Note: the PDK is modified. The flow below ran on IHP SG13G2 with a modified .lib file, in which the cells' delays, pin capacitances and power were randomly rescaled. The results are therefore not those of the original IHP SG13G2. The other PDK files (.lef, .gds, wire RC) are unchanged.

[config.mk]
export PLATFORM = ihp-sg13g2
export DESIGN_NAME = io_bus_controller_flat
export DESIGN_NICKNAME = d
export VERILOG_FILES = /design/src/rtl/io_bus_controller_if.sv /design/src/rtl/io_bus_controller.sv /design/src/flat_wrapper.sv
export SDC_FILE = /design/constraint.sdc
export NUM_CORES = 1
export LEC_CHECK = 0
export BUFFER_PORTS_ARGS = -buffer_cell sg13g2_buf_1
export CAP_MARGIN = 20
export CORE_MARGIN = 30
export CORE_UTILIZATION = 35
export DETAILED_ROUTE_END_ITERATION = 12
export LIB_FILES = /design/modified/sg13g2_stdcell_typ_1p20V_25C.lib
export PLACE_DENSITY = 0.72
export RECOVER_POWER = 25
export SETUP_SLACK_MARGIN = 0.15
export SLEW_MARGIN = 20
export SYNTH_ARGS = -nofsm -noshare
export SYNTH_HDL_FRONTEND = slang
export SYNTH_SLANG_ARGS = --single-unit
[constraint.sdc]
create_clock -name Clock -period 1.5 [get_ports Clock]
set_clock_uncertainty 0.1 [all_clocks]
set_input_delay 0.375 -clock Clock [delete_from_list [all_inputs] [get_ports Clock]]
set_output_delay 0.375 -clock Clock [all_outputs]
set_load 0.01 [all_outputs]
[src/rtl/io_bus_controller_if.sv]
// CPU I/O port and peripheral slot signals of the TinyComp I/O bus controller.
// The controller takes the slave modport; the CPU/peripheral environment takes master.
interface io_bus_controller_if #(
  parameter int unsigned NSLOTS = 4
);
  logic [3:0]             IOaddr;
  logic                   IOread;
  logic                   IOwrite;
  logic [31:0]            OutValue;
  logic [31:0]            InValue;
  logic                   InReady;
  logic [NSLOTS-1:0]      PerSel;
  logic                   PerRd;
  logic                   PerWr;
  logic [31:0]            PerWdata;
  logic [32*NSLOTS-1:0]   PerRdata;
  logic [NSLOTS-1:0]      PerAck;
  logic [7:0]             Leds;
  logic                   BusError;
  logic [3:0]             ErrAddr;

  modport slave (
    input  IOaddr, IOread, IOwrite, OutValue, PerRdata, PerAck,
    output InValue, InReady, PerSel, PerRd, PerWr, PerWdata, Leds, BusError, ErrAddr
  );

  modport master (
    output IOaddr, IOread, IOwrite, OutValue, PerRdata, PerAck,
    input  InValue, InReady, PerSel, PerRd, PerWr, PerWdata, Leds, BusError, ErrAddr
  );
endinterface

[src/rtl/io_bus_controller.sv]
// TinyComp I/O bus controller: address decode, slot sequencing, LED register, timeout/bus-error monitor.
// Optional status register at IOaddr 15 enabled by defining IO_STATUS_REG_EN.
module io_bus_controller #(
  parameter int unsigned NSLOTS   = 4,
  parameter int unsigned LED_ADDR = 2,
  parameter int unsigned TIMEOUT  = 255
) (
  input logic                Clock,
  input logic                Reset_n,
  io_bus_controller_if.slave io_bus
);

  localparam int unsigned CNT_W = 16;

  typedef enum logic [2:0] {
    S_IDLE, S_LOCAL, S_ACCESS, S_UNMAPPED, S_STATUS, S_DONE, S_RELEASE
  } state_t;

  state_t             r_state, w_state_nxt;
  logic [3:0]         r_addr, w_addr_nxt;
  logic               r_dir_wr, w_dir_wr_nxt;
  logic [CNT_W-1:0]   r_cnt, w_cnt_nxt;
  logic [31:0]        r_in_value, w_in_value_nxt;
  logic               r_in_ready, w_in_ready_nxt;
  logic [NSLOTS-1:0]  r_sel, w_sel_nxt;
  logic               r_per_rd, w_per_rd_nxt;
  logic               r_per_wr, w_per_wr_nxt;
  logic [31:0]        r_wdata, w_wdata_nxt;
  logic [7:0]         r_leds, w_leds_nxt;
  logic               r_bus_error, w_bus_error_nxt;
  logic [3:0]         r_err_addr, w_err_addr_nxt;
  logic               w_ack;
  logic [31:0]        w_rdata;
`ifdef IO_STATUS_REG_EN
  logic [7:0]         r_acc_cnt, w_acc_cnt_nxt;
`endif

  // Only the selected slot's ack and read data are visible to the FSM
  always_comb begin
    w_ack   = 1'b0;
    w_rdata = '0;
    for (int k = 0; k < int'(NSLOTS); k++) begin
      if (r_sel[k]) begin
        w_ack   = w_ack | io_bus.PerAck[k];
        w_rdata = w_rdata | io_bus.PerRdata[32*k +: 32];
      end
    end
  end

  // Next-state and next-output logic
  always_comb begin
    w_state_nxt     = r_state;
    w_addr_nxt      = r_addr;
    w_dir_wr_nxt    = r_dir_wr;
    w_cnt_nxt       = r_cnt;
    w_in_value_nxt  = r_in_value;
    w_sel_nxt       = r_sel;
    w_per_rd_nxt    = r_per_rd;
    w_per_wr_nxt    = r_per_wr;
    w_wdata_nxt     = r_wdata;
    w_leds_nxt      = r_leds;
    w_bus_error_nxt = r_bus_error;
    w_err_addr_nxt  = r_err_addr;
`ifdef IO_STATUS_REG_EN
    w_acc_cnt_nxt   = r_acc_cnt;
`endif

    case (r_state)
      S_IDLE: begin
        if (io_bus.IOread || io_bus.IOwrite) begin
          w_addr_nxt   = io_bus.IOaddr;
          w_dir_wr_nxt = io_bus.IOwrite && !io_bus.IOread;
          w_wdata_nxt  = io_bus.OutValue;
          w_cnt_nxt    = '0;
          // Simultaneous strobes are serviced as a read but flagged
          if (io_bus.IOread && io_bus.IOwrite) begin
            w_bus_error_nxt = 1'b1;
            if (!r_bus_error) w_err_addr_nxt = io_bus.IOaddr;
          end
`ifdef IO_STATUS_REG_EN
          if (io_bus.IOaddr == 4'd15) w_state_nxt = S_STATUS;
          else
`endif
          if (io_bus.IOaddr == 4'(LED_ADDR)) begin
            w_state_nxt = S_LOCAL;
          end else if (32'(io_bus.IOaddr) < NSLOTS) begin
            w_state_nxt  = S_ACCESS;
            w_sel_nxt    = NSLOTS'(1) << io_bus.IOaddr;
            w_per_rd_nxt = !(io_bus.IOwrite && !io_bus.IOread);
            w_per_wr_nxt = io_bus.IOwrite && !io_bus.IOread;
          end else begin
            w_state_nxt = S_UNMAPPED;
          end
        end
      end
      S_LOCAL: begin
        if (r_dir_wr) w_leds_nxt = r_wdata[7:0];
        else          w_in_value_nxt = {24'b0, r_leds};
        w_state_nxt = S_DONE;
      end
      S_ACCESS: begin
        if (w_ack) begin
          if (!r_dir_wr) w_in_value_nxt = w_rdata;
          w_sel_nxt    = '0;
          w_per_rd_nxt = 1'b0;
          w_per_wr_nxt = 1'b0;
          w_state_nxt  = S_DONE;
        end else if (r_cnt == CNT_W'(TIMEOUT - 1)) begin
          w_in_value_nxt  = '0;
          w_bus_error_nxt = 1'b1;
          if (!r_bus_error) w_err_addr_nxt = r_addr;
          w_sel_nxt    = '0;
          w_per_rd_nxt = 1'b0;
          w_per_wr_nxt = 1'b0;
          w_state_nxt  = S_DONE;
        end else begin
          w_cnt_nxt = r_cnt + CNT_W'(1);
        end
      end
      S_UNMAPPED: begin
        w_in_value_nxt  = '0;
        w_bus_error_nxt = 1'b1;
        if (!r_bus_error) w_err_addr_nxt = r_addr;
        w_state_nxt = S_DONE;
      end
`ifdef IO_STATUS_REG_EN
      S_STATUS: begin
        // Status read snapshots and clears the error state; writes are dropped
        if (!r_dir_wr) begin
          w_in_value_nxt  = {16'b0, r_acc_cnt, 3'b0, r_bus_error, r_err_addr};
          w_bus_error_nxt = 1'b0;
          w_err_addr_nxt  = '0;
        end
        w_state_nxt = S_DONE;
      end
`endif
      S_DONE: begin
`ifdef IO_STATUS_REG_EN
        w_acc_cnt_nxt = r_acc_cnt + 8'd1;
`endif
        w_state_nxt = S_RELEASE;
      end
      S_RELEASE: begin
        if (!io_bus.IOread && !io_bus.IOwrite) w_state_nxt = S_IDLE;
      end
      default: w_state_nxt = S_IDLE;
    endcase

    w_in_ready_nxt = (w_state_nxt == S_DONE);
  end

  // State and output registers
  always_ff @(posedge Clock or negedge Reset_n) begin
    if (!Reset_n) begin
      r_state     <= S_IDLE;
      r_addr      <= '0;
      r_dir_wr    <= 1'b0;
      r_cnt       <= '0;
      r_in_value  <= '0;
      r_in_ready  <= 1'b0;
      r_sel       <= '0;
      r_per_rd    <= 1'b0;
      r_per_wr    <= 1'b0;
      r_wdata     <= '0;
      r_leds      <= '0;
      r_bus_error <= 1'b0;
      r_err_addr  <= '0;
`ifdef IO_STATUS_REG_EN
      r_acc_cnt   <= '0;
`endif
    end else begin
      r_state     <= w_state_nxt;
      r_addr      <= w_addr_nxt;
      r_dir_wr    <= w_dir_wr_nxt;
      r_cnt       <= w_cnt_nxt;
      r_in_value  <= w_in_value_nxt;
      r_in_ready  <= w_in_ready_nxt;
      r_sel       <= w_sel_nxt;
      r_per_rd    <= w_per_rd_nxt;
      r_per_wr    <= w_per_wr_nxt;
      r_wdata     <= w_wdata_nxt;
      r_leds      <= w_leds_nxt;
      r_bus_error <= w_bus_error_nxt;
      r_err_addr  <= w_err_addr_nxt;
`ifdef IO_STATUS_REG_EN
      r_acc_cnt   <= w_acc_cnt_nxt;
`endif
    end
  end

  assign io_bus.InValue  = r_in_value;
  assign io_bus.InReady  = r_in_ready;
  assign io_bus.PerSel   = r_sel;
  assign io_bus.PerRd    = r_per_rd;
  assign io_bus.PerWr    = r_per_wr;
  assign io_bus.PerWdata = r_wdata;
  assign io_bus.Leds     = r_leds;
  assign io_bus.BusError = r_bus_error;
  assign io_bus.ErrAddr  = r_err_addr;

endmodule

[src/flat_wrapper.sv]
// flat-port wrapper written by rule: the top's interface ports become plain ports
module io_bus_controller_flat 
#(
  parameter int unsigned NSLOTS   = 4,
  parameter int unsigned LED_ADDR = 2,
  parameter int unsigned TIMEOUT  = 255
)
  (Clock, Reset_n, io_bus_IOaddr, io_bus_IOread, io_bus_IOwrite, io_bus_OutValue, io_bus_PerRdata, io_bus_PerAck, io_bus_InValue, io_bus_InReady, io_bus_PerSel, io_bus_PerRd, io_bus_PerWr, io_bus_PerWdata, io_bus_Leds, io_bus_BusError, io_bus_ErrAddr);
  io_bus_controller_if #(.NSLOTS(NSLOTS)) io_bus_i ();
  input logic Clock;
  input logic Reset_n;
  input wire logic [$bits(io_bus_i.IOaddr)-1:0] io_bus_IOaddr;
  input wire logic [$bits(io_bus_i.IOread)-1:0] io_bus_IOread;
  input wire logic [$bits(io_bus_i.IOwrite)-1:0] io_bus_IOwrite;
  input wire logic [$bits(io_bus_i.OutValue)-1:0] io_bus_OutValue;
  input wire logic [$bits(io_bus_i.PerRdata)-1:0] io_bus_PerRdata;
  input wire logic [$bits(io_bus_i.PerAck)-1:0] io_bus_PerAck;
  output wire logic [$bits(io_bus_i.InValue)-1:0] io_bus_InValue;
  output wire logic [$bits(io_bus_i.InReady)-1:0] io_bus_InReady;
  output wire logic [$bits(io_bus_i.PerSel)-1:0] io_bus_PerSel;
  output wire logic [$bits(io_bus_i.PerRd)-1:0] io_bus_PerRd;
  output wire logic [$bits(io_bus_i.PerWr)-1:0] io_bus_PerWr;
  output wire logic [$bits(io_bus_i.PerWdata)-1:0] io_bus_PerWdata;
  output wire logic [$bits(io_bus_i.Leds)-1:0] io_bus_Leds;
  output wire logic [$bits(io_bus_i.BusError)-1:0] io_bus_BusError;
  output wire logic [$bits(io_bus_i.ErrAddr)-1:0] io_bus_ErrAddr;
  assign io_bus_i.IOaddr = io_bus_IOaddr;
  assign io_bus_i.IOread = io_bus_IOread;
  assign io_bus_i.IOwrite = io_bus_IOwrite;
  assign io_bus_i.OutValue = io_bus_OutValue;
  assign io_bus_i.PerRdata = io_bus_PerRdata;
  assign io_bus_i.PerAck = io_bus_PerAck;
  assign io_bus_InValue = io_bus_i.InValue;
  assign io_bus_InReady = io_bus_i.InReady;
  assign io_bus_PerSel = io_bus_i.PerSel;
  assign io_bus_PerRd = io_bus_i.PerRd;
  assign io_bus_PerWr = io_bus_i.PerWr;
  assign io_bus_PerWdata = io_bus_i.PerWdata;
  assign io_bus_Leds = io_bus_i.Leds;
  assign io_bus_BusError = io_bus_i.BusError;
  assign io_bus_ErrAddr = io_bus_i.ErrAddr;
  io_bus_controller #(.NSLOTS(NSLOTS), .LED_ADDR(LED_ADDR), .TIMEOUT(TIMEOUT)) u_core (.Clock(Clock), .Reset_n(Reset_n), .io_bus(io_bus_i));
endmodule
[ihp-sg13g2_excerpts/config.mk]
# Excerpt of ihp-sg13g2/config.mk
# A value set with ?= is a default, which the design's own settings replace.
export DONT_USE_CELLS += \
sg13g2_lgcp_1 \
sg13g2_sighold \
sg13g2_slgcp_1 \
sg13g2_dfrbp_2
export IO_PLACER_V ?= Metal2
export IO_PLACER_H ?= Metal3
export MIN_ROUTING_LAYER    ?= Metal2
export MAX_ROUTING_LAYER    ?= Metal5
[ihp-sg13g2_excerpts/tech.lef]
# Excerpt of ihp-sg13g2/lef/sg13g2_tech.lef
LAYER Metal1
  TYPE ROUTING ;
  DIRECTION HORIZONTAL ;
  PITCH 0.42 ;
  WIDTH 0.16 ;
END Metal1
LAYER Metal2
  TYPE ROUTING ;
  DIRECTION VERTICAL ;
  PITCH 0.48 ;
  WIDTH 0.20 ;
END Metal2
LAYER Metal3
  TYPE ROUTING ;
  DIRECTION HORIZONTAL ;
  PITCH 0.42 ;
  WIDTH 0.20 ;
END Metal3
LAYER Metal4
  TYPE ROUTING ;
  DIRECTION VERTICAL ;
  PITCH 0.48 ;
  WIDTH 0.20 ;
END Metal4
LAYER Metal5
  TYPE ROUTING ;
  DIRECTION HORIZONTAL ;
  PITCH 0.42 ;
  WIDTH 0.20 ;
END Metal5
# Excerpt of ihp-sg13g2/lef/sg13g2_stdcell.lef
SITE CoreSite
  CLASS CORE ;
  SIZE 0.48 BY 3.78 ;
END CoreSite
[ihp-sg13g2_excerpts/setRC.tcl]
# Excerpt of ihp-sg13g2/setRC.tcl
# kohm/um and pF/um, for estimates until the routed wires are extracted.
set_layer_rc -layer Metal2 -resistance 2.53519E-03 -capacitance 1.69121E-04
set_layer_rc -layer Metal3 -resistance 1.54329E-03 -capacitance 1.82832E-04
set_layer_rc -layer Metal4 -resistance 6.31424E-04 -capacitance 1.66454E-04
set_layer_rc -layer Metal5 -resistance 6.84051E-04 -capacitance 8.57431E-05
set_wire_rc -signal -resistance 2.07259E-03 -capacitance 1.73072E-04
set_wire_rc -clock -resistance 2.48603E-03 -capacitance 1.44812E-04
[ihp-sg13g2_excerpts/modified/cells.lib]
/* modified .lib (not the original values) */
/* An excerpt, not the whole library; the values are the modified ones that the flow read. Cells:
   for some kinds of gate, the type with the most total area after synthesis. Some cells of the
   worst setup path after synthesis are included. Some of that path's arcs have their delay table,
   with only the index points near the path's slews and loads. Of an arc's conditions, only those
   that set its delay on the path are kept. Further tables are examples, with their first few index
   points only. Everything else is left out. */
/* /design/modified/sg13g2_stdcell_typ_1p20V_25C.lib (modified) */
library (sg13g2_stdcell_typ_1p20V_25C) {
  delay_model : table_lookup;
  capacitive_load_unit (1,pf);
  leakage_power_unit : "1pW";
  time_unit : "1ns";
  voltage_unit : "1V";
  input_threshold_pct_fall : 50;
  input_threshold_pct_rise : 50;
  nom_voltage : 1.2;
  output_threshold_pct_fall : 50;
  output_threshold_pct_rise : 50;
  slew_lower_threshold_pct_fall : 20;
  slew_lower_threshold_pct_rise : 20;
  slew_upper_threshold_pct_fall : 80;
  slew_upper_threshold_pct_rise : 80;
  power_lut_template (POWER_7x7ds1) {
    variable_1 : input_transition_time;
    variable_2 : total_output_net_capacitance;
  }
  lu_table_template (TIMING_DELAY_7x7ds1) {
    variable_1 : input_net_transition;
    variable_2 : total_output_net_capacitance;
  }
  power_lut_template (passive_POWER_7x1ds1) {
    variable_1 : input_transition_time;
  }
  cell (sg13g2_a21o_2) {
    area : 14.5152;
    pin (X) {
      direction : "output";
      function : "((A1*A2)+B1)";
      timing () {
        related_pin : "A2";
        timing_sense : positive_unate;
        timing_type : combinational;
        when : "!B1";
        cell_rise (TIMING_DELAY_7x7ds1) {
          index_1 ("0.0186, 0.0966");
          index_2 ("0.001, 0.0468");
          values ( \
            "0.071159, 0.132259", \
            "0.0980832, 0.159656" \
          );
        }
      }
    }
    pin (A1) {
      direction : "input";
      capacitance : 0.00269582;
    }
    pin (A2) {
      direction : "input";
      capacitance : 0.00268991;
    }
    pin (B1) {
      direction : "input";
      capacitance : 0.00255613;
    }
  }
  cell (sg13g2_a22oi_1) {
    area : 10.8486;
    cell_leakage_power : 174.97;
    pin (Y) {
      direction : "output";
      function : "!((A1*A2)+(B1*B2))";
      internal_power () {
        related_pin : "B2";
        rise_power (POWER_7x7ds1) {
          index_1 ("0.0186, 0.0966, 0.174");
          index_2 ("0.001, 0.0234, 0.039");
          values ( \
            "0.00315501, 0.00345293, 0.00343855", \
            "0.00283214, 0.00317724, 0.0032509", \
            "0.00289604, 0.00315357, 0.00314317" \
          );
        }
      }
    }
    pin (A1) {
      direction : "input";
      capacitance : 0.00288636;
    }
    pin (A2) {
      direction : "input";
      capacitance : 0.00287899;
    }
    pin (B1) {
      direction : "input";
      capacitance : 0.00282522;
    }
    pin (B2) {
      direction : "input";
      capacitance : 0.00280431;
    }
  }
  cell (sg13g2_and2_1) {
    area : 9.072;
    cell_leakage_power : 112.84;
    pin (X) {
      direction : "output";
      function : "(A*B)";
    }
    pin (A) {
      direction : "input";
      capacitance : 0.00226288;
    }
    pin (B) {
      direction : "input";
      capacitance : 0.00225715;
    }
  }
  cell (sg13g2_and4_1) {
    area : 14.5152;
    pin (X) {
      direction : "output";
      function : "(A*B*C*D)";
      timing () {
        related_pin : "D";
        timing_sense : positive_unate;
        timing_type : combinational;
        cell_rise (TIMING_DELAY_7x7ds1) {
          index_1 ("0.0186, 0.0966");
          index_2 ("0.001, 0.0234");
          values ( \
            "0.164809, 0.262568", \
            "0.19779, 0.296001" \
          );
        }
      }
    }
    pin (A) {
      direction : "input";
      capacitance : 0.0021091;
    }
    pin (B) {
      direction : "input";
      capacitance : 0.00222125;
    }
    pin (C) {
      direction : "input";
      capacitance : 0.00221716;
    }
    pin (D) {
      direction : "input";
      capacitance : 0.00222424;
    }
  }
  cell (sg13g2_buf_1) {
    area : 7.2576;
    cell_leakage_power : 88.2536;
    pin (X) {
      direction : "output";
      function : "A";
    }
    pin (A) {
      direction : "input";
      capacitance : 0.00203705;
    }
  }
  cell (sg13g2_buf_16) {
    area : 45.36;
    pin (X) {
      direction : "output";
      function : "A";
      timing () {
        related_pin : "A";
        timing_sense : positive_unate;
        timing_type : combinational;
        cell_fall (TIMING_DELAY_7x7ds1) {
          index_1 ("0.0186, 0.0966, 0.174");
          index_2 ("0.001, 0.3744");
          values ( \
            "0.0561794, 0.115308", \
            "0.0891397, 0.14942", \
            "0.111024, 0.173122" \
          );
        }
      }
    }
    pin (A) {
      direction : "input";
      capacitance : 0.0153449;
    }
  }
  cell (sg13g2_dfrbpq_1) {
    area : 48.9888;
    cell_leakage_power : 484.99;
    pin (Q) {
      direction : "output";
      function : "IQ";
      timing () {
        related_pin : "CLK";
        timing_sense : non_unate;
        timing_type : rising_edge;
        cell_rise (TIMING_DELAY_7x7ds1) {
          index_1 ("0.0186, 0.0966");
          index_2 ("0.001, 0.0234, 0.039");
          values ( \
            "0.15006, 0.212694, 0.254277", \
            "0.186128, 0.249314, 0.291009" \
          );
        }
      }
    }
    pin (CLK) {
      direction : "input";
      capacitance : 0.00271429;
      internal_power () {
        rise_power (passive_POWER_7x1ds1) {
          index_1 ("0.0186, 0.0966, 0.174");
          values ( \
            "0.0107154, 0.0103407, 0.0103663" \
          );
        }
      }
    }
    pin (D) {
      direction : "input";
      capacitance : 0.00139123;
    }
    pin (RESET_B) {
      direction : "input";
      capacitance : 0.00498493;
    }
    ff (IQ,IQN) {
      clear : "RESET_B'";
      clocked_on : "CLK";
      next_state : "D";
    }
  }
  cell (sg13g2_inv_1) {
    area : 5.4432;
    cell_leakage_power : 92.6147;
    pin (Y) {
      direction : "output";
      function : "!(A)";
      timing () {
        related_pin : "A";
        timing_sense : negative_unate;
        timing_type : combinational;
        cell_rise (TIMING_DELAY_7x7ds1) {
          index_1 ("0.0186, 0.0966, 0.174");
          index_2 ("0.001, 0.0234");
          values ( \
            "0.0211816, 0.0874438", \
            "0.0410284, 0.1312", \
            "0.0509431, 0.165861" \
          );
        }
      }
    }
    pin (A) {
      direction : "input";
      capacitance : 0.0025807;
    }
  }
  cell (sg13g2_mux2_1) {
    area : 18.144;
    cell_leakage_power : 403.996;
    pin (X) {
      direction : "output";
      function : "(!S*A0)+(S*A1)";
      timing () {
        related_pin : "S";
        timing_sense : negative_unate;
        timing_type : combinational;
        when : "(A0 * !A1)";
        cell_rise (TIMING_DELAY_7x7ds1) {
          index_1 ("0.0186, 0.0966, 0.174");
          index_2 ("0.001, 0.0234, 0.039");
          values ( \
            "0.082049, 0.131211, 0.162226", \
            "0.105693, 0.154928, 0.185953", \
            "0.120397, 0.169614, 0.200583" \
          );
        }
      }
      internal_power () {
        related_pin : "S";
        rise_power (POWER_7x7ds1) {
          index_1 ("0.0186, 0.0966");
          index_2 ("0.001, 0.0234");
          values ( \
            "0.00880447, 0.00917365", \
            "0.00871587, 0.00906633" \
          );
        }
      }
    }
    pin (A0) {
      direction : "input";
      capacitance : 0.00244688;
    }
    pin (A1) {
      direction : "input";
      capacitance : 0.00253846;
    }
    pin (S) {
      direction : "input";
      capacitance : 0.00444427;
    }
  }
  cell (sg13g2_nand2_1) {
    area : 7.2576;
    cell_leakage_power : 110.494;
    pin (Y) {
      direction : "output";
      function : "!(A*B)";
    }
    pin (A) {
      direction : "input";
      capacitance : 0.0024819;
    }
    pin (B) {
      direction : "input";
      capacitance : 0.00256118;
    }
  }
  cell (sg13g2_nand3_1) {
    area : 9.072;
    pin (Y) {
      direction : "output";
      function : "!(A*B*C)";
      timing () {
        related_pin : "A";
        timing_sense : negative_unate;
        timing_type : combinational;
        cell_fall (TIMING_DELAY_7x7ds1) {
          index_1 ("0.0186, 0.0966");
          index_2 ("0.001, 0.0234, 0.039");
          values ( \
            "0.0338258, 0.138787, 0.210446", \
            "0.0534539, 0.167152, 0.239219" \
          );
        }
      }
    }
    pin (A) {
      direction : "input";
      capacitance : 0.0024766;
    }
    pin (B) {
      direction : "input";
      capacitance : 0.00258816;
    }
    pin (C) {
      direction : "input";
      capacitance : 0.00256209;
    }
  }
  cell (sg13g2_nor2_1) {
    area : 7.2576;
    cell_leakage_power : 106.971;
    pin (Y) {
      direction : "output";
      function : "!(A+B)";
      timing () {
        related_pin : "A";
        timing_sense : negative_unate;
        timing_type : combinational;
        cell_rise (TIMING_DELAY_7x7ds1) {
          index_1 ("0.0186, 0.0966");
          index_2 ("0.001, 0.0234");
          values ( \
            "0.030622, 0.126229", \
            "0.0478957, 0.148949" \
          );
        }
      }
    }
    pin (A) {
      direction : "input";
      capacitance : 0.00325353;
    }
    pin (B) {
      direction : "input";
      capacitance : 0.00312339;
    }
  }
  cell (sg13g2_o21ai_1) {
    area : 9.072;
    cell_leakage_power : 219.087;
    pin (Y) {
      direction : "output";
      function : "!((A1+A2)*B1)";
      timing () {
        related_pin : "A1";
        timing_sense : negative_unate;
        timing_type : combinational;
        cell_rise (TIMING_DELAY_7x7ds1) {
          index_1 ("0.0186, 0.0966");
          index_2 ("0.001, 0.0234");
          values ( \
            "0.0695152, 0.232572", \
            "0.0991622, 0.266273" \
          );
        }
      }
    }
    pin (A1) {
      direction : "input";
      capacitance : 0.00269724;
    }
    pin (A2) {
      direction : "input";
      capacitance : 0.00267248;
    }
    pin (B1) {
      direction : "input";
      capacitance : 0.0025677;
    }
  }
  cell (sg13g2_or3_1) {
    area : 12.7008;
    cell_leakage_power : 101.196;
    pin (X) {
      direction : "output";
      function : "(A+B+C)";
      timing () {
        related_pin : "A";
        timing_sense : positive_unate;
        timing_type : combinational;
        cell_rise (TIMING_DELAY_7x7ds1) {
          index_1 ("0.0186, 0.0966");
          index_2 ("0.001, 0.0234");
          values ( \
            "0.0490629, 0.10047", \
            "0.0801359, 0.131843" \
          );
        }
      }
    }
    pin (A) {
      direction : "input";
      capacitance : 0.00217915;
    }
    pin (B) {
      direction : "input";
      capacitance : 0.00212321;
    }
    pin (C) {
      direction : "input";
      capacitance : 0.00201859;
    }
  }
}
(results with the modified .lib)
* After elaboration in Yosys (flattened, before gate mapping)
Index checks and enable logic that the tools add are counted.
** Cells by class
- Add/sub/neg operators :: 1
- $lt $le $gt $ge :: 1
- Equality and inequality tests :: 19
- Mux-type cells :: 52
- Reductions and logical operators :: 19
- Shift operators :: 1
- Bitwise logic cells :: 6
** Operator list (count)
- 32-bit 2-to-1 mux :: 8
- 32-bit OR :: 3
- 32-bit case mux with 3 select lines :: 1
- 16-bit 2-to-1 mux :: 3
- 4-bit 2-to-1 mux :: 11
- 16-bit case mux with 2 select lines :: 1
- 1-bit 2-to-1 mux :: 17
- 16-bit by 1-bit adder with 16-bit output, second input constant :: 1
- 16-bit by 8-bit equality test with 1-bit output, second input constant :: 1
- 3-bit 2-to-1 mux :: 5
- 3-bit case mux with 5 select lines :: 1
- 4-bit case mux with 3 select lines :: 1
- 2-bit != test, second input constant :: 5
- 5-bit AND reduction :: 2
- 3-bit equality test, second input constant :: 3
- 2-bit by 1-bit != test with 1-bit output, second input constant :: 4
- 4-bit case mux with 2 select lines :: 1
- 4-bit AND reduction :: 2
- 3-bit by 2-bit equality test with 1-bit output, second input constant :: 2
- 6-bit AND reduction :: 1
- 3-bit nonzero test :: 2
- 4-bit by 2-bit equality test with 1-bit output, second input constant :: 1
- 4-bit by 3-bit < comparator with 1-bit output, second input constant :: 1
- 1-bit case mux with 2 select lines :: 2
- other kinds (13) :: 20
** Storage, ports and cells
- Output and inout port bits :: 84
- Bits of input ports :: 172
- Logic and storage cells :: 112
- Flip-flop bits (word level) :: 108

* Logic depth before layout (Yosys ltp)
- Word-level depth :: 10
- Depth in mapped cells :: 9
- Mapped depth without buffers :: 5

* Worst setup path after synthesis
Ideal clock, no wire load.
- Path type :: register to register
- From :: register u_core.r_cnt[7]
- To :: register u_core.r_in_value[10], in the netlist u_core.io_bus.InValue[10]
- Period minus slack after synthesis :: 1.221 ns
- Data required time :: 1.289 ns
- Arrival :: 1.010 ns
- Setup time :: 0.111 ns
- Slack :: 0.279 ns
- Buffers on the path :: 2
- Stages on the path, launching flop included :: 8
- Cell sequence :: dfrbpq_1 and4_2 and4_1 a21o_2 nand3_1 buf_4 buf_16 mux2_1
** On the way
- Longest elaborated chain between the ends :: 3
** Ends and longest elaborated chain
- start, declared :: line io_bus_controller.sv:22 : logic [CNT_W-1:0] r_cnt, w_cnt_nxt;
- start signal, assigned :: line io_bus_controller.sv:175 : r_cnt <= w_cnt_nxt;
- 16-bit by 8-bit equality test with 1-bit output :: line io_bus_controller.sv:108 : end else if (r_cnt == CNT_W'(TIMEOUT - 1)) begin
- 3-bit by 1-bit != test with 1-bit output (no line)
- 4-bit AND reduction (no line)
- end signal, assigned :: line io_bus_controller.sv:176 : r_in_value <= w_in_value_nxt;
- end, declared :: line io_bus_controller.sv:23 : logic [31:0] r_in_value, w_in_value_nxt;
No other way between the ends.
A chain may end at the register's enable or synchronous reset.

* Worst setup path after layout
- From :: register u_core.r_cnt[4]
- To :: register u_core.r_in_value[19], in the netlist u_core.io_bus.InValue[19]
Same word-level chain as after synthesis.

* The excerpt's cells in the synthesized netlist
** Cells by type
- dfrbpq_1 :: count 108, area 5290.8 um2
- mux2_1 :: count 90, area 1633.0 um2
- a22oi_1 :: count 69, area 748.6 um2
- o21ai_1 :: count 26, area 235.9 um2
- buf_1 :: count 29, area 210.5 um2
- nand2_1 :: count 26, area 188.7 um2
- buf_16 :: count 3, area 136.1 um2
- and2_1 :: count 13, area 117.9 um2
- nand3_1 :: count 11, area 99.8 um2
- inv_1 :: count 15, area 81.6 um2
- nor2_1 :: count 9, area 65.3 um2
- and4_1 :: count 4, area 58.1 um2
- or3_1 :: count 4, area 50.8 um2
- a21o_2 :: count 1, area 14.5 um2
- other types (16) :: count 82, area 852.8 um2
- total :: count 490, area 9784.3 um2

* Slew, load and delay along the worst setup path after synthesis
Ideal clock, no wire load.
** Launch
- Path type :: register to register
- Clock arrival at the launching flip-flop :: 0.0000 ns
** Arc by arc
- dfrbpq_1 :: arc CLK -> Q, edge in and out rise -> rise, input transition 0.0000 ns, fanout 3, output load 0.0078 pF, cell delay 0.1603 ns, arrival at the output 0.1603 ns
- and4_2 :: arc C -> X, edge in and out rise -> rise, input transition 0.0413 ns, fanout 4, output load 0.0097 pF, cell delay 0.2258 ns, arrival at the output 0.3861 ns
- and4_1 :: arc D -> X, edge in and out rise -> rise, input transition 0.0651 ns, fanout 3, output load 0.0082 pF, cell delay 0.2162 ns, arrival at the output 0.6023 ns
- a21o_2 :: arc A2 -> X, edge in and out rise -> rise, input transition 0.0696 ns, fanout 2, output load 0.0104 pF, cell delay 0.1013 ns, arrival at the output 0.7035 ns
- nand3_1 :: arc A -> Y, edge in and out rise -> fall, input transition 0.0336 ns, fanout 1, output load 0.0032 pF, cell delay 0.0480 ns, arrival at the output 0.7516 ns
- buf_4 :: arc A -> X, edge in and out fall -> fall, input transition 0.0428 ns, fanout 5, output load 0.0541 pF, cell delay 0.0988 ns, arrival at the output 0.8504 ns
- buf_16 :: arc A -> X, edge in and out fall -> fall, input transition 0.0494 ns, fanout 10, output load 0.0440 pF, cell delay 0.0760 ns, arrival at the output 0.9264 ns
- mux2_1 :: arc S -> X, edge in and out fall -> rise, input transition 0.0224 ns, fanout 1, output load 0.0014 pF, cell delay 0.0840 ns, arrival at the output 1.0104 ns
** At the end point
- Arrival :: 1.0104 ns
- Data required time :: 1.2891 ns
- Slack :: 0.2787 ns

(results with the modified .lib)
==> flow_metrics.env <==
export IMPL_grt_pass1_wl_um=39700
export IMPL_dieHeight_um=227
export IMPL_required_ns=1.54
export IMPL_status="complete, but fails checks"
export IMPL_wire_per_inst_um=35.5
export IMPL_drive_above_1_share=0.0571
export IMPL_reg2regPathDepth=7
export IMPL_rsz0062_at_grt="yes"
export IMPL_holdPathEnd="u_core.io_bus.PerWdata[13]"
export IMPL_r2r_start="u_core.r_cnt[4]"
export IMPL_slew_violations=0
export IMPL_die_x_um=227
export IMPL_ctsHoldBuffers=0
export IMPL_placed_cells=782
export IMPL_synthXorXnorAreaFrac=0
export IMPL_start_util=0.353
export IMPL_worstPathMaxFanout=8
export IMPL_core_area_um2=27700
export IMPL_antenna_found_initial=0
export IMPL_routed_wl_um=28600
export IMPL_cts_buffers=17
export IMPL_slew_headroom=0.916
export IMPL_drtIter0Drc=217
export IMPL_clk_latency_ns=0.25
export IMPL_synth_largest_area_cell="dfrbpq_1"
export IMPL_port_buffers=255
export IMPL_yosysSeqAreaShare=0.541
export IMPL_syn_avg_cell_area_um2=20.0
export IMPL_dpl_cell_area_um2=11800
export IMPL_rr_endpoint="u_core.io_bus.InValue[19]"
export IMPL_synth_area_um2=9790
export IMPL_min_from="u_core.io_bus.PerWdata[13]"
export IMPL_power_mw=11.2
export IMPL_layout_setup_ws_ns=0.209
export IMPL_synthMuxAreaShare=0.167
export IMPL_grt_max_degree=17
export IMPL_critical_path_top_delay_family="simple AND/OR/NAND/NOR gates"
export IMPL_cp_end_kind="flop"
export IMPL_drc=0
export IMPL_cts_tree="built"
export IMPL_drv_fanout=1
export IMPL_dpl_hpwl_um=24600
export IMPL_netlist_top_cells_count="dfrbpq_1 (108), mux2_1 (90), a22oi_1 (69), a21oi_1 (35), buf_1 (29)"
export IMPL_synth_nets=662
export IMPL_synth_warnings=1
export IMPL_yosysTopAreaCellShare=0.541
export IMPL_first_pass_iters=4
export IMPL_post_place_ws_ns=0.126
export IMPL_holdPathStages=1
export IMPL_post_route_util=0.456
export IMPL_rows=44
export IMPL_diodes=0
export IMPL_synth_seq_cells=108
export IMPL_synth_compound_area_frac=0.143
export IMPL_critical_path_slowest_cell="and4_2"
export IMPL_p_leak_nw=1440
export IMPL_nNetsFinal=975
export IMPL_design_area_um2=12600
export IMPL_slowest_delay_ns=0.22
export IMPL_multi_input_area_um2=3930
export IMPL_clock_tree_buffer_depth=2
export IMPL_vias_per_cell=5.97
export IMPL_crit_path_start_kind="flop"
export IMPL_area_delta_synth_final_pct=29.1
export IMPL_nWellTaps=0
export IMPL_finalCritPeriodShare=0.861
export IMPL_synth_cell_types=30
export IMPL_setup_viol=0
export IMPL_gr_total_overflow=0
export IMPL_die_area_um2=51600
export IMPL_arrival_ns=1.33
export IMPL_p_per_area_nw_per_um2=885
export IMPL_vias=4807
export IMPL_finalHoldViolCount=0
export IMPL_hold_ws_ns=0.168
export IMPL_worstMarginPinSlew_ns=0.211
export IMPL_peakVddDrop_v=0.00769
export IMPL_boundaryPins=256
export IMPL_path_cells="and4_2 > and4_1 > a21o_2 > nand3_1 > buf_8 > buf_2 > mux2_1"
export IMPL_cts_max_level=4
export IMPL_synth_area_leaders="dfrbpq_1 (54%), mux2_1 (17%), a22oi_1 (7.7%), a21oi_1 (3.2%), o21ai_1 (2.4%)"
export IMPL_synthCells=490
export IMPL_hold_path_class="reg2reg"
export IMPL_finalSetupTns_ns=0
export IMPL_min_period_ns=1.29
export IMPL_grt_use_total=0.0712
export IMPL_seq_area_um2=5290
export IMPL_n_fill_cell=1666
export IMPL_fin_cells=805
export IMPL_reg2reg_slack_ns=0.21
export IMPL_synth_simple_area_share=0.0912
export IMPL_drtAntennaViolNets=0
export IMPL_yosysMostFrequentCell="dfrbpq_1"
export IMPL_cts_sinks=108
export IMPL_maxCapViolations=0
export IMPL_clk_pin_slew_ns=0.02
export IMPL_crit_path_start="u_core.r_cnt[4]"
export IMPL_critPathKind="reg2reg"
export IMPL_first_global_vias=5020
export IMPL_routabilityCongestion=0.610
export IMPL_fmax_mhz=774
export IMPL_violations="fanout limit"
export IMPL_path_buf_inv=2
export IMPL_synth_comb_area_leader="multiplexers"
export IMPL_synth_ff_type="dfrbpq_1"
export IMPL_root_buffer="buf_8"
## sequential cells by signal, summed over array words and instances, names as in the netlist, 3 cells and up
signal                  count
u_core.io_bus.InValue      32
u_core.io_bus.PerWdata     32
u_core.r_cnt               16
u_core.io_bus.Leds          8
u_core.io_bus.ErrAddr       4
u_core.io_bus.PerSel        4
u_core.r_addr               4
u_core.r_state              3
## worst reg2reg max path, delay by kind of cell, from the launching register on
kind            cells  stage delay (ns)
buf+inv             2             0.20
mux                 1             0.10
flops               1             0.19
compound gates      1             0.10
simple gates        3             0.50
## layout make-up
class	count	share of cell area
repair buffers	338	0.203
multi-input cells	323	0.311
clock buffers	17	0.0593
flip-flops and latches	108	0.419
clock inverters	4	0.00172
inverters	15	0.00646
## placed cells by master, fill, tap and decap left out, drive strengths merged, types with 4 or more instances in the layout
master and count:
a21o 5, a21oi 36, a22oi 69, and2 13, and4 5, buf 355, dfrbpq 108, inv 19
mux2 90, nand2 26, nand2b 5, nand3 11, nand3b 4, nand4 5, nor2 9, nor3 4
nor4 6, o21ai 26, or3 4
## metal layers
| metal | vias to the layer above | global-route usage | routed length, um |
|---|---|---|---|
| Metal5 | - | 0 | 0 |
| Metal1 | 2519 | - | - |
| Metal4 | 0 | 0.00102 | 460 |
| Metal3 | 94 | 0.121 | 13200 |
| Metal2 | 2194 | 0.166 | 14900 |
## logic make-up after synthesis
group,Yosys count
AO/OA/AOI/OAI,137
flip-flops,108
AND/OR/NAND/NOR,96
multiplexers,90
buffers and inverters,59
## worst max-delay path by stage
stage                                      endpoint  slack (ns)  cells after the start
after global placement             u_core.r_cnt[12]        0.12                      8
after detailed placement           u_core.r_cnt[12]        0.13                      8
after CTS                          io_bus_PerSel[0]        0.14                      3
final                     u_core.io_bus.InValue[19]        0.21                      7
after global routing               io_bus_PerSel[1]        0.14                      3
after floorplan           u_core.io_bus.InValue[10]        0.28                      7
## power breakdown
| group | total, mW | switching [mW] | internal [mW] |
|---|---|---|---|
| Combinational | 3.37 | 1.61 | 1.77 |
| Sequential | 5.32 | 0.324 | 5.00 |
| Clock | 2.48 | 0.757 | 1.72 |
| Total | 11.2 | 2.69 | 8.49 |
## what timing repair did
item | in CTS | in global routing
endpoints found under the setup margin | 11 | 28
setup buffers | 0 | 2
pin swaps | 1 | 1
resized for setup | 6 | 12
Power figures use the tool's default switching activity.
